## src/rtl/weight_stream_dispatcher_if.sv

```systemverilog
// Weight AXI-Stream bundle between the weight source and the dispatcher.
//   master : drives tvalid/tdata/tlast, samples tready
//   slave  : samples tvalid/tdata/tlast, drives tready
interface weight_stream_dispatcher_if #(
   parameter int unsigned AXIS_DATA_WIDTH = 64
);
   logic                       s_axis_w_tvalid;
   logic                       s_axis_w_tready;
   logic [AXIS_DATA_WIDTH-1:0] s_axis_w_tdata;
   logic                       s_axis_w_tlast;

   modport master (
      output s_axis_w_tvalid,
      output s_axis_w_tdata,
      output s_axis_w_tlast,
      input  s_axis_w_tready
   );

   modport slave (
      input  s_axis_w_tvalid,
      input  s_axis_w_tdata,
      input  s_axis_w_tlast,
      output s_axis_w_tready
   );
endinterface

```

## src/rtl/weight_stream_dispatcher.sv

```systemverilog
// Assembles AXIS_DATA_WIDTH-bit stream beats into LINE_WIDTH-bit weight lines
// and writes each line into the weight BRAM of one selected compute core.
// Ports:
//   clk, rst_n         clock, asynchronous active-low reset
//   i_load_weights     start pulse (IDLE only); i_target_layer / i_weight_base /
//                      i_num_lines are latched with it
//   axis               weight stream (slave side)
//   o_wr_en/addr/data  one-hot BRAM write strobe, address, assembled line
//   o_busy, o_done     activity flag, one-cycle completion pulse
//   o_err_tlast        sticky framing error, o_err_cfg sticky config error
module weight_stream_dispatcher #(
   parameter int unsigned AXIS_DATA_WIDTH = 64,
   parameter int unsigned NUM_TARGETS     = 5,
   parameter int unsigned LINE_WIDTH      = 1152,
   parameter int unsigned ADDR_WIDTH      = 9
) (
   input  logic                    clk,
   input  logic                    rst_n,
   input  logic                    i_load_weights,
   input  logic [3:0]              i_target_layer,
   input  logic [ADDR_WIDTH-1:0]   i_weight_base,
   input  logic [ADDR_WIDTH:0]     i_num_lines,
   weight_stream_dispatcher_if.slave axis,
   output logic [NUM_TARGETS-1:0]  o_wr_en,
   output logic [ADDR_WIDTH-1:0]   o_wr_addr,
   output logic [LINE_WIDTH-1:0]   o_wr_data,
   output logic                    o_busy,
   output logic                    o_done,
   output logic                    o_err_tlast,
   output logic                    o_err_cfg
);

   localparam int unsigned BEATS = LINE_WIDTH / AXIS_DATA_WIDTH;
   localparam int unsigned BW    = (BEATS > 1) ? $clog2(BEATS) : 1;
   localparam int unsigned LW    = ADDR_WIDTH + 1;

   // Reject line widths that are not a whole number of beats.
   if (LINE_WIDTH % AXIS_DATA_WIDTH != 0) begin : g_cfg_check
      $error("LINE_WIDTH must be a multiple of AXIS_DATA_WIDTH");
   end

   typedef enum logic [1:0] {S_IDLE, S_LOAD, S_DRAIN, S_DONE} state_t;

   state_t                  state_q, state_d;
   logic [3:0]              target_q, target_d;
   logic [ADDR_WIDTH-1:0]   base_q, base_d;
   logic [LW-1:0]           lines_q, lines_d;
   logic [BW-1:0]           beat_q, beat_d;
   logic [LW-1:0]           line_q, line_d;
   logic [LINE_WIDTH-1:0]   buf_q, buf_d, line_w;
   logic                    tready_q, tready_d;
   logic [NUM_TARGETS-1:0]  wr_en_q, wr_en_d;
   logic [ADDR_WIDTH-1:0]   wr_addr_q, wr_addr_d;
   logic [LINE_WIDTH-1:0]   wr_data_q, wr_data_d;
   logic                    busy_q, busy_d;
   logic                    done_q, done_d;
   logic                    et_q, et_d;
   logic                    ec_q, ec_d;

   logic accept, last_beat, last_line, final_beat, cfg_ok;

   assign accept     = axis.s_axis_w_tvalid && tready_q;
   assign last_beat  = (beat_q == BW'(BEATS - 1));
   assign last_line  = (line_q == lines_q - LW'(1));
   assign final_beat = last_beat && last_line;
   assign cfg_ok     = (32'(i_target_layer) < NUM_TARGETS) && (i_num_lines != '0);

   // State register.
   always_ff @(posedge clk or negedge rst_n) begin
      if (!rst_n) state_q <= S_IDLE;
      else        state_q <= state_d;
   end

   // Next-state logic.
   always_comb begin
      state_d = state_q;
      case (state_q)
         S_IDLE:  if (i_load_weights) state_d = cfg_ok ? S_LOAD : S_DRAIN;
         S_LOAD: begin
            if (accept) begin
               if (axis.s_axis_w_tlast && !final_beat) state_d = S_DONE;
               else if (final_beat) state_d = axis.s_axis_w_tlast ? S_DONE : S_DRAIN;
            end
         end
         S_DRAIN: if (accept && axis.s_axis_w_tlast) state_d = S_DONE;
         S_DONE:  state_d = S_IDLE;
         default: state_d = S_IDLE;
      endcase
   end

   // Output and datapath next values; status outputs follow the next state so
   // they are registered yet aligned with the state they describe.
   always_comb begin
      target_d  = target_q;
      base_d    = base_q;
      lines_d   = lines_q;
      beat_d    = beat_q;
      line_d    = line_q;
      buf_d     = buf_q;
      wr_en_d   = '0;
      wr_addr_d = wr_addr_q;
      wr_data_d = wr_data_q;
      et_d      = et_q;
      ec_d      = ec_q;
      tready_d  = (state_d == S_LOAD) || (state_d == S_DRAIN);
      busy_d    = (state_d != S_IDLE);
      done_d    = (state_d == S_DONE);
      line_w    = buf_q;
      for (int unsigned k = 0; k < BEATS; k++) begin
         if (beat_q == BW'(k)) line_w[k*AXIS_DATA_WIDTH +: AXIS_DATA_WIDTH] = axis.s_axis_w_tdata;
      end

      case (state_q)
         S_IDLE: begin
            if (i_load_weights) begin
               target_d = i_target_layer;
               base_d   = i_weight_base;
               lines_d  = i_num_lines;
               beat_d   = '0;
               line_d   = '0;
               et_d     = 1'b0;
               ec_d     = !cfg_ok;
            end
         end
         S_LOAD: begin
            if (accept) begin
               buf_d = line_w;
               if (axis.s_axis_w_tlast && !final_beat) begin
                  // Early end of frame: partial line is dropped.
                  beat_d = '0;
                  et_d   = 1'b1;
               end else if (last_beat) begin
                  wr_en_d   = NUM_TARGETS'(1) << target_q;
                  wr_addr_d = ADDR_WIDTH'(base_q + line_q[ADDR_WIDTH-1:0]);
                  wr_data_d = line_w;
                  beat_d    = '0;
                  line_d    = line_q + LW'(1);
                  if (last_line && !axis.s_axis_w_tlast) et_d = 1'b1;
               end else begin
                  beat_d = beat_q + BW'(1);
               end
            end
         end
         default: ;
      endcase
   end

   // Datapath and output registers.
   always_ff @(posedge clk or negedge rst_n) begin
      if (!rst_n) begin
         target_q  <= '0;
         base_q    <= '0;
         lines_q   <= '0;
         beat_q    <= '0;
         line_q    <= '0;
         buf_q     <= '0;
         tready_q  <= 1'b0;
         wr_en_q   <= '0;
         wr_addr_q <= '0;
         wr_data_q <= '0;
         busy_q    <= 1'b0;
         done_q    <= 1'b0;
         et_q      <= 1'b0;
         ec_q      <= 1'b0;
      end else begin
         target_q  <= target_d;
         base_q    <= base_d;
         lines_q   <= lines_d;
         beat_q    <= beat_d;
         line_q    <= line_d;
         buf_q     <= buf_d;
         tready_q  <= tready_d;
         wr_en_q   <= wr_en_d;
         wr_addr_q <= wr_addr_d;
         wr_data_q <= wr_data_d;
         busy_q    <= busy_d;
         done_q    <= done_d;
         et_q      <= et_d;
         ec_q      <= ec_d;
      end
   end

   assign axis.s_axis_w_tready = tready_q;
   assign o_wr_en     = wr_en_q;
   assign o_wr_addr   = wr_addr_q;
   assign o_wr_data   = wr_data_q;
   assign o_busy      = busy_q;
   assign o_done      = done_q;
   assign o_err_tlast = et_q;
   assign o_err_cfg   = ec_q;

endmodule
```

## src/flat_wrapper.sv

```systemverilog
// flat-port wrapper written by rule: the top's interface ports become plain ports
module weight_stream_dispatcher_flat 
#(
   parameter int unsigned AXIS_DATA_WIDTH = 64,
   parameter int unsigned NUM_TARGETS     = 5,
   parameter int unsigned LINE_WIDTH      = 1152,
   parameter int unsigned ADDR_WIDTH      = 9
)
  (clk, rst_n, i_load_weights, i_target_layer, i_weight_base, i_num_lines, o_wr_en, o_wr_addr, o_wr_data, o_busy, o_done, o_err_tlast, o_err_cfg, axis_s_axis_w_tvalid, axis_s_axis_w_tdata, axis_s_axis_w_tlast, axis_s_axis_w_tready);
  weight_stream_dispatcher_if #(.AXIS_DATA_WIDTH(AXIS_DATA_WIDTH)) axis_i ();
  input  logic clk;
  input  logic rst_n;
  input  logic i_load_weights;
  input  logic [3:0] i_target_layer;
  input  logic [ADDR_WIDTH-1:0] i_weight_base;
  input  logic [ADDR_WIDTH:0] i_num_lines;
  output logic [NUM_TARGETS-1:0] o_wr_en;
  output logic [ADDR_WIDTH-1:0] o_wr_addr;
  output logic [LINE_WIDTH-1:0] o_wr_data;
  output logic o_busy;
  output logic o_done;
  output logic o_err_tlast;
  output logic o_err_cfg;
  input wire logic [$bits(axis_i.s_axis_w_tvalid)-1:0] axis_s_axis_w_tvalid;
  input wire logic [$bits(axis_i.s_axis_w_tdata)-1:0] axis_s_axis_w_tdata;
  input wire logic [$bits(axis_i.s_axis_w_tlast)-1:0] axis_s_axis_w_tlast;
  output wire logic [$bits(axis_i.s_axis_w_tready)-1:0] axis_s_axis_w_tready;
  assign axis_i.s_axis_w_tvalid = axis_s_axis_w_tvalid;
  assign axis_i.s_axis_w_tdata = axis_s_axis_w_tdata;
  assign axis_i.s_axis_w_tlast = axis_s_axis_w_tlast;
  assign axis_s_axis_w_tready = axis_i.s_axis_w_tready;
  weight_stream_dispatcher #(.AXIS_DATA_WIDTH(AXIS_DATA_WIDTH), .NUM_TARGETS(NUM_TARGETS), .LINE_WIDTH(LINE_WIDTH), .ADDR_WIDTH(ADDR_WIDTH)) u_core (.clk(clk), .rst_n(rst_n), .i_load_weights(i_load_weights), .i_target_layer(i_target_layer), .i_weight_base(i_weight_base), .i_num_lines(i_num_lines), .axis(axis_i), .o_wr_en(o_wr_en), .o_wr_addr(o_wr_addr), .o_wr_data(o_wr_data), .o_busy(o_busy), .o_done(o_done), .o_err_tlast(o_err_tlast), .o_err_cfg(o_err_cfg));
endmodule
```

## config.mk

```make
export PLATFORM = ihp-sg13g2
export DESIGN_NAME = weight_stream_dispatcher_flat
export DESIGN_NICKNAME = d
export VERILOG_FILES = /design/src/rtl/weight_stream_dispatcher_if.sv /design/src/rtl/weight_stream_dispatcher.sv /design/src/flat_wrapper.sv
export SDC_FILE = /design/constraint.sdc
export NUM_CORES = 2
export LEC_CHECK = 0
export ABC_AREA = 1
export BUFFER_PORTS_ARGS = -buffer_cell sg13g2_buf_2
export CORE_MARGIN = 25
export CORE_UTILIZATION = 41
export DETAILED_ROUTE_END_ITERATION = 6
export SETUP_SLACK_MARGIN = 0.4
export SLEW_MARGIN = 25
export SYNTH_ARGS = -nofsm -noshare
export SYNTH_HDL_FRONTEND = slang
export SYNTH_SLANG_ARGS = --single-unit
```

## constraint.sdc

```tcl
create_clock -name clk -period 2.1 [get_ports clk]
set_input_delay 0.42 -clock clk [delete_from_list [all_inputs] [get_ports clk]]
set_output_delay 0.42 -clock clk [all_outputs]
set_load 0.05 [all_outputs]
```

## Yosys cells after proc, flatten, opt, wreduce, memory -nomap -nowiden

Cells that the tools add are included.

| storage, ports and cells | value |
|---|---|
| flip-flop bits (word level) | 2363 |
| input bits | 92 |
| output and inout bits | 1171 |
| logic and storage cells | 119 |

| cells by class | value |
|---|---|
| $add $sub $neg | 4 |
| magnitude comparators | 1 |
| eq/ne operators | 30 |
| shifts and indexed selects | 1 |
| muxes and demuxes | 46 |
| bitwise gates (word level) | 1 |
| reductions and logical operators | 21 |

Operators with widths:

| kind | count |
|---|---|
| $mux W64 | 18 |
| $eq A5 B4 Y1 const B | 8 |
| $mux W10 | 4 |
| $mux W5 | 8 |
| $eq A5 B3 Y1 const B | 4 |
| $pmux W10 S2 | 1 |
| $mux W2 | 6 |
| $add A10 B1 Y10 const B | 1 |
| $eq A10 B10 Y1 | 1 |
| $eq A5 B2 Y1 const B | 2 |
| $eq A5 B5 Y1 const B | 2 |
| $pmux W5 S2 | 1 |
| $reduce_and A5 Y1 | 2 |
| $reduce_bool A10 Y1 | 1 |
| $sub A10 B1 Y10 const B | 1 |
| $add A9 B9 Y9 | 1 |
| $eq A2 B2 Y1 const B | 4 |
| $pmux W2 S4 | 1 |
| $logic_and A1 B1 Y1 | 6 |
| $mux W1 | 6 |
| $ne A3 B1 Y1 const B | 2 |
| $add A5 B1 Y5 const B | 1 |
| $eq A5 B1 Y1 const B | 1 |
| $logic_not A5 Y1 | 1 |
| 14 further kinds | 21 |

## Longest topological paths before layout

| depth | value |
|---|---|
| depth after elaboration | 10 |
| mapped depth | 21 |
| gate-level depth less buffers | 18 |

## Least setup slack after synthesis

No wires, ideal clock.

| timing | value |
|---|---|
| path kind | register to register |
| start point | reg u_core.lines_q[0] |
| end point | reg u_core.wr_data_q[300], in the netlist u_core.o_wr_data[300] |
| library setup time | 0.127 ns |
| data arrival time | 1.619 ns |
| data required time | 1.973 ns |
| setup slack | 0.354 ns |
| cell stages (with the launch flop) | 21 |
| path buffers | 7 |
| clock period less this slack | 1.746 ns |
| cell sequence | dfrbpq_1 > buf_8 > nor2_2 > nand3_1 > buf_4 > nor2_2 > nand2b_2 > buf_4 > nor2_2 > nand3_1 > nand2_1 > nor2b_1 > nor2_2 > nand3_1 > a21oi_2 > buf_8 > buf_16 > buf_16 > buf_16 > nand2_2 > o21ai_1 |

| on the way | value |
|---|---|
| word-level cells in the longest chain between the ends | 7 |

Ends and longest elaborated chain:

| element | RTL line | RTL |
|---|---|---|
| from (decl) | weight_stream_dispatcher.sv:47 | `logic [LW-1:0] lines_q, lines_d;` |
| from (signal assigned) | weight_stream_dispatcher.sv:168 | `lines_q <= lines_d;` |
| $sub A10 B1 Y10 | weight_stream_dispatcher.sv:64 | `assign last_line = (line_q == lines_q - LW'(1));` |
| $eq A10 B10 Y1 | weight_stream_dispatcher.sv:64 |  |
| $logic_and A1 B1 Y1 | weight_stream_dispatcher.sv:65 | `assign final_beat = last_beat && last_line;` |
| $logic_not A1 Y1 | weight_stream_dispatcher.sv:128 | `if (axis.s_axis_w_tlast && !final_beat) begin` |
| $logic_and A1 B1 Y1 | weight_stream_dispatcher.sv:128 |  |
| $not A1 Y1 (no line) | - |  |
| $reduce_and A4 Y1 (no line) | - |  |
| to (signal assigned) | weight_stream_dispatcher.sv:175 | `wr_data_q <= wr_data_d;` |
| to (decl) | weight_stream_dispatcher.sv:54 | `logic [LINE_WIDTH-1:0] wr_data_q, wr_data_d;` |

No other way between the ends.
A chain may end at the register's enable or synchronous reset.

## Final worst setup path

| timing | value |
|---|---|
| start point | reg u_core.lines_q[1] |
| end point | reg u_core.wr_addr_q[0], in the netlist u_core.o_wr_addr[0] |

| on the way | value |
|---|---|
| word-level cells in the longest chain between the ends | 7 |

Ends and longest elaborated chain:

| element | RTL line | RTL |
|---|---|---|
| $sub A10 B1 Y10 | weight_stream_dispatcher.sv:64 |  |
| $eq A10 B10 Y1 | weight_stream_dispatcher.sv:64 |  |
| $logic_and A1 B1 Y1 | weight_stream_dispatcher.sv:65 |  |
| $logic_not A1 Y1 | weight_stream_dispatcher.sv:128 |  |
| $logic_and A1 B1 Y1 | weight_stream_dispatcher.sv:128 |  |
| $not A1 Y1 (no line) | - |  |
| $reduce_and A4 Y1 (no line) | - |  |
| to (signal assigned) | weight_stream_dispatcher.sv:174 | `wr_addr_q <= wr_addr_d;` |
| to (decl) | weight_stream_dispatcher.sv:53 | `logic [ADDR_WIDTH-1:0] wr_addr_q, wr_addr_d;` |

No other way between the ends.

==> results.yml <==
critical_path:
  required_ns: 2.42
  arrival_ns: 2.49
  critPathMaxFanout: 8
  worstReg2RegEnd: "u_core.o_wr_addr[0]"
  reg2reg_from: "u_core.lines_q[1]"
  cp-start-kind: "register"
  criticalPathCategory: "register to register"
  cp-end-kind: "register"
  r2r_cells: 21
  rrSetupSlack_ns: -0.07
hold_path:
  worstHoldStart: "i_num_lines[8]"
  hold-path-endpoint: "u_core.lines_q[8]"
  whs_path_depth: 3
  hold_path.class: "input port to register"
run:
  drv_cap: 0
global_route:
  grt_overflow: 0
  grt_pass1_vias: 85200
  grt_max_degree: 9
  top_usage_layer: "Metal2"
  metal4_usage: 0.00657
  track_usage: 0.120
  metal3_usage: 0.194
  use_metal2: 0.289
  grt_pass1_wl_um: 754000
  antenna_found_initial: 18
floorplanning:
  initial_utilization: 0.411
  die_w_um: 751
  tap_cells: 0
  die_h_um: 751
  io_pins: 1263
  dieArea_um2: 564000
  row_count: 185
  core_region_area_um2: 490000
layout:
  regArea_um2: 116000
  syn2layout_area_growth_pct: 22.6
  drive_gt1_frac: 0.271
  fill_cells: 26200
  finalNetCount: 13600
  multiInputGateArea_um2: 65200
  design_area_um2: 247000
timing:
  worst_pin_slew_ns: 0.747
  finalClockSkew_ns: 0.0259
  slew_headroom: 0.702
  drv_fanout: 1
  fin_ws_ns: -0.0717
  setup_violations: 113
  hold_violations: 0
  drv_slew: 0
  period_share: 1.03
  fmax_mhz: 460
  rsz0062_at_grt: "yes"
  fin_crit_ns: 2.17
synthesis:
  synthTopCellsByArea: "dfrbpq_1 (57%), o21ai_1 (11%), mux2_1 (9.9%)"
  synthFlopType: "dfrbpq_1"
  yosysWarnings: 1
  avgSynthCellArea_um2: 19.0
  synth-seq-area-share: 0.575
  netlist_instances: 10600
  syn-cell-area_um2: 201000
  synthesis.nets: 10700
  synth_common_cells: "o21ai_1 (2,396), dfrbpq_1 (2,363), nand2_1 (1,412)"
  post-synth-top-area-fraction: 0.575
  synth_seq_cells: 2363
  ys_types: 30
  synth.most_common_cell: "o21ai_1"
  synth_top_area_cell: "dfrbpq_1"
power:
  irDropWorstVdd_mv: 22.5
  switchingPower_w: 0.0212
  switching_share: 0.185
  combPwrFrac: 0.087
  power_leakage_nw: 17300
  seq_power_share: 0.550
  powerDensity_nw_per_um2: 463
  power.share.clock: 0.363
  p_int_w: 0.0931
placement:
  port_buffers: 1262
  place_ws_ns: -0.720
  hpwl_um: 448000
  place.gp.congestion: 0.579
  postPlaceCellArea_um2: 220000
cts:
  cts_tree: "done"
  clk_latency_ns: 0.46
  clk_pin_slew_worst_paths_ns: 0.02
  cts.sinks: 2363
  cts_made_buffers: 369
  clockBufferDepth: 4
  clock-root-buffer: "buf_16"
  htreeDepth: 6
route:
  viasPerCell: 6.36
  antenna_left: 0
  dr.pass1.iters: 5
  drtIter0Drc: 6581
  vias: 86400
  drc: 0
  wl_um: 559000
  wl_per_cell_um: 41.1
outcome:
  status: "finished with violations"
  violations: "max-fanout violations, negative setup slack"
power groups by stage:
stage / Sequential (W) / Clock [W] / Combinational (W)
final: 0.0629 / 0.0416 / 0.00990
after CTS: 0.0628 / 0.0413 / 0.00979
after global routing: 0.0630 / 0.0429 / 0.0107
after detailed placement: 0.0632 / 0 / 0.00968
after global placement: 0.0632 / 0 / 0.00957
after floorplan: 0.0633 / 0 / 0.00560
worst max-delay path, cell delays in order (launching register included):
cell      delay (ns)
dfrbpq_2        0.19
nor2_2          0.09
nand3_1         0.18
nor2_2          0.10
nand2b_2        0.08
nor2_2          0.08
nand3_1         0.10
nand2_1         0.05
nor2b_1         0.04
nor2_2          0.09
nand3_1         0.12
a21oi_2         0.16
buf_8           0.12
buf_16          0.08
buf_16          0.07
buf_16          0.09
buf_16          0.08
buf_16          0.07
buf_16          0.07
buf_1           0.07
nand3_1         0.08
o21ai_1         0.05
cell families after synthesis:
kind of cell,share of synthesized area
flops,0.575
buf+inv,0.102
simple gates,0.114
mux,0.0992
xor+xnor,0.000937
compound gates,0.109
cells in the final DEF, fill, tap and decap left out:
master | netlist | final
inv_2 | 0 | 1
nor4_1 | 2 | 2
antennanp | 0 | 9
and3_1 | 1 | 1
o21ai_1 | 2396 | 2396
buf_16 | 136 | 614
xnor2_1 | 7 | 7
nand3_1 | 29 | 29
nor3_1 | 6 | 4
dfrbpq_1 | 2363 | 2361
nand4_1 | 3 | 3
a21oi_1 | 24 | 20
dlygate4sd3_1 | 0 | 21
a22oi_1 | 1 | 1
nor2_2 | 6 | 9
inv_8 | 0 | 1
and2_1 | 1 | 1
nor2_1 | 46 | 43
nand2b_2 | 2 | 2
buf_2 | 102 | 1570
nand3b_1 | 2 | 2
buf_1 | 402 | 1181
nor2b_1 | 5 | 5
nand2_2 | 1073 | 1098
inv_1 | 1325 | 1324
nand2b_1 | 8 | 8
dfrbpq_2 | 0 | 2
buf_8 | 137 | 259
nand2_1 | 1412 | 1387
buf_4 | 6 | 110
a21oi_2 | 1 | 5
mux2_1 | 1101 | 1101
xor2_1 | 6 | 6
nor3_2 | 1 | 3
worst max path at each step:
stage	startpoint	end
after CTS	u_core.lines_q[1]	u_core.o_wr_data[418]
after global routing	u_core.lines_q[1]	u_core.o_wr_data[1006]
after detailed placement	u_core.lines_q[1]	u_core.o_wr_en[3]
after global placement	u_core.lines_q[1]	u_core.o_wr_data[853]
final	u_core.lines_q[1]	u_core.o_wr_addr[0]
after floorplan	u_core.lines_q[0]	u_core.o_wr_data[300]
state kept, by name, indices dropped and copies added (netlist names), 2 cells and up:
register / flops
u_core.line_q: 10
u_core.beat_q: 5
u_core.target_q: 4
u_core.o_wr_addr: 9
u_core.base_q: 9
u_core.o_wr_en: 5
u_core.o_wr_data: 1152
u_core.state_q: 2
u_core.buf_q: 1152
u_core.lines_q: 10
metal layers:
metal	up-vias	wire length [um]
Metal1	42100	-
Metal2	41900	285000
Metal3	2411	247000
Metal4	22	25700
Metal5	-	216
stage by stage:
step           hold slack (ns)   util  total power, W  setup TNS (ns)  instances
2_1_floorplan            0.268      -          0.0689               0      10600
3_3_place_gp             0.281  0.449          0.0728          -57.04      13100
3_5_place_dp             0.283  0.449          0.0729         -117.43      13100
4_1_cts               0.000250  0.492           0.114           -6.34      13500
5_1_grt                 0.0276  0.504           0.117         -186.68      13600
6_report                 0.212  0.504           0.114           -2.70      13600
repair_timing:
item	4_1_cts	5_1_grt
setup buffers	28	75
pin swaps	11	10
gates resized for setup	255	434
setup endpoints to repair	1829	2212
hold endpoints to repair	21	0
hold buffers	21	0
area by class of cell:
cell class | count | share of cell area
antenna | 9 | 0.000198
clock buffer | 394 | 0.0724
sequential | 2363 | 0.469
timing repair buffer | 3361 | 0.165
inverter | 1326 | 0.0293
multi-input combinational | 6133 | 0.264
(Power assumes the default switching activity.)
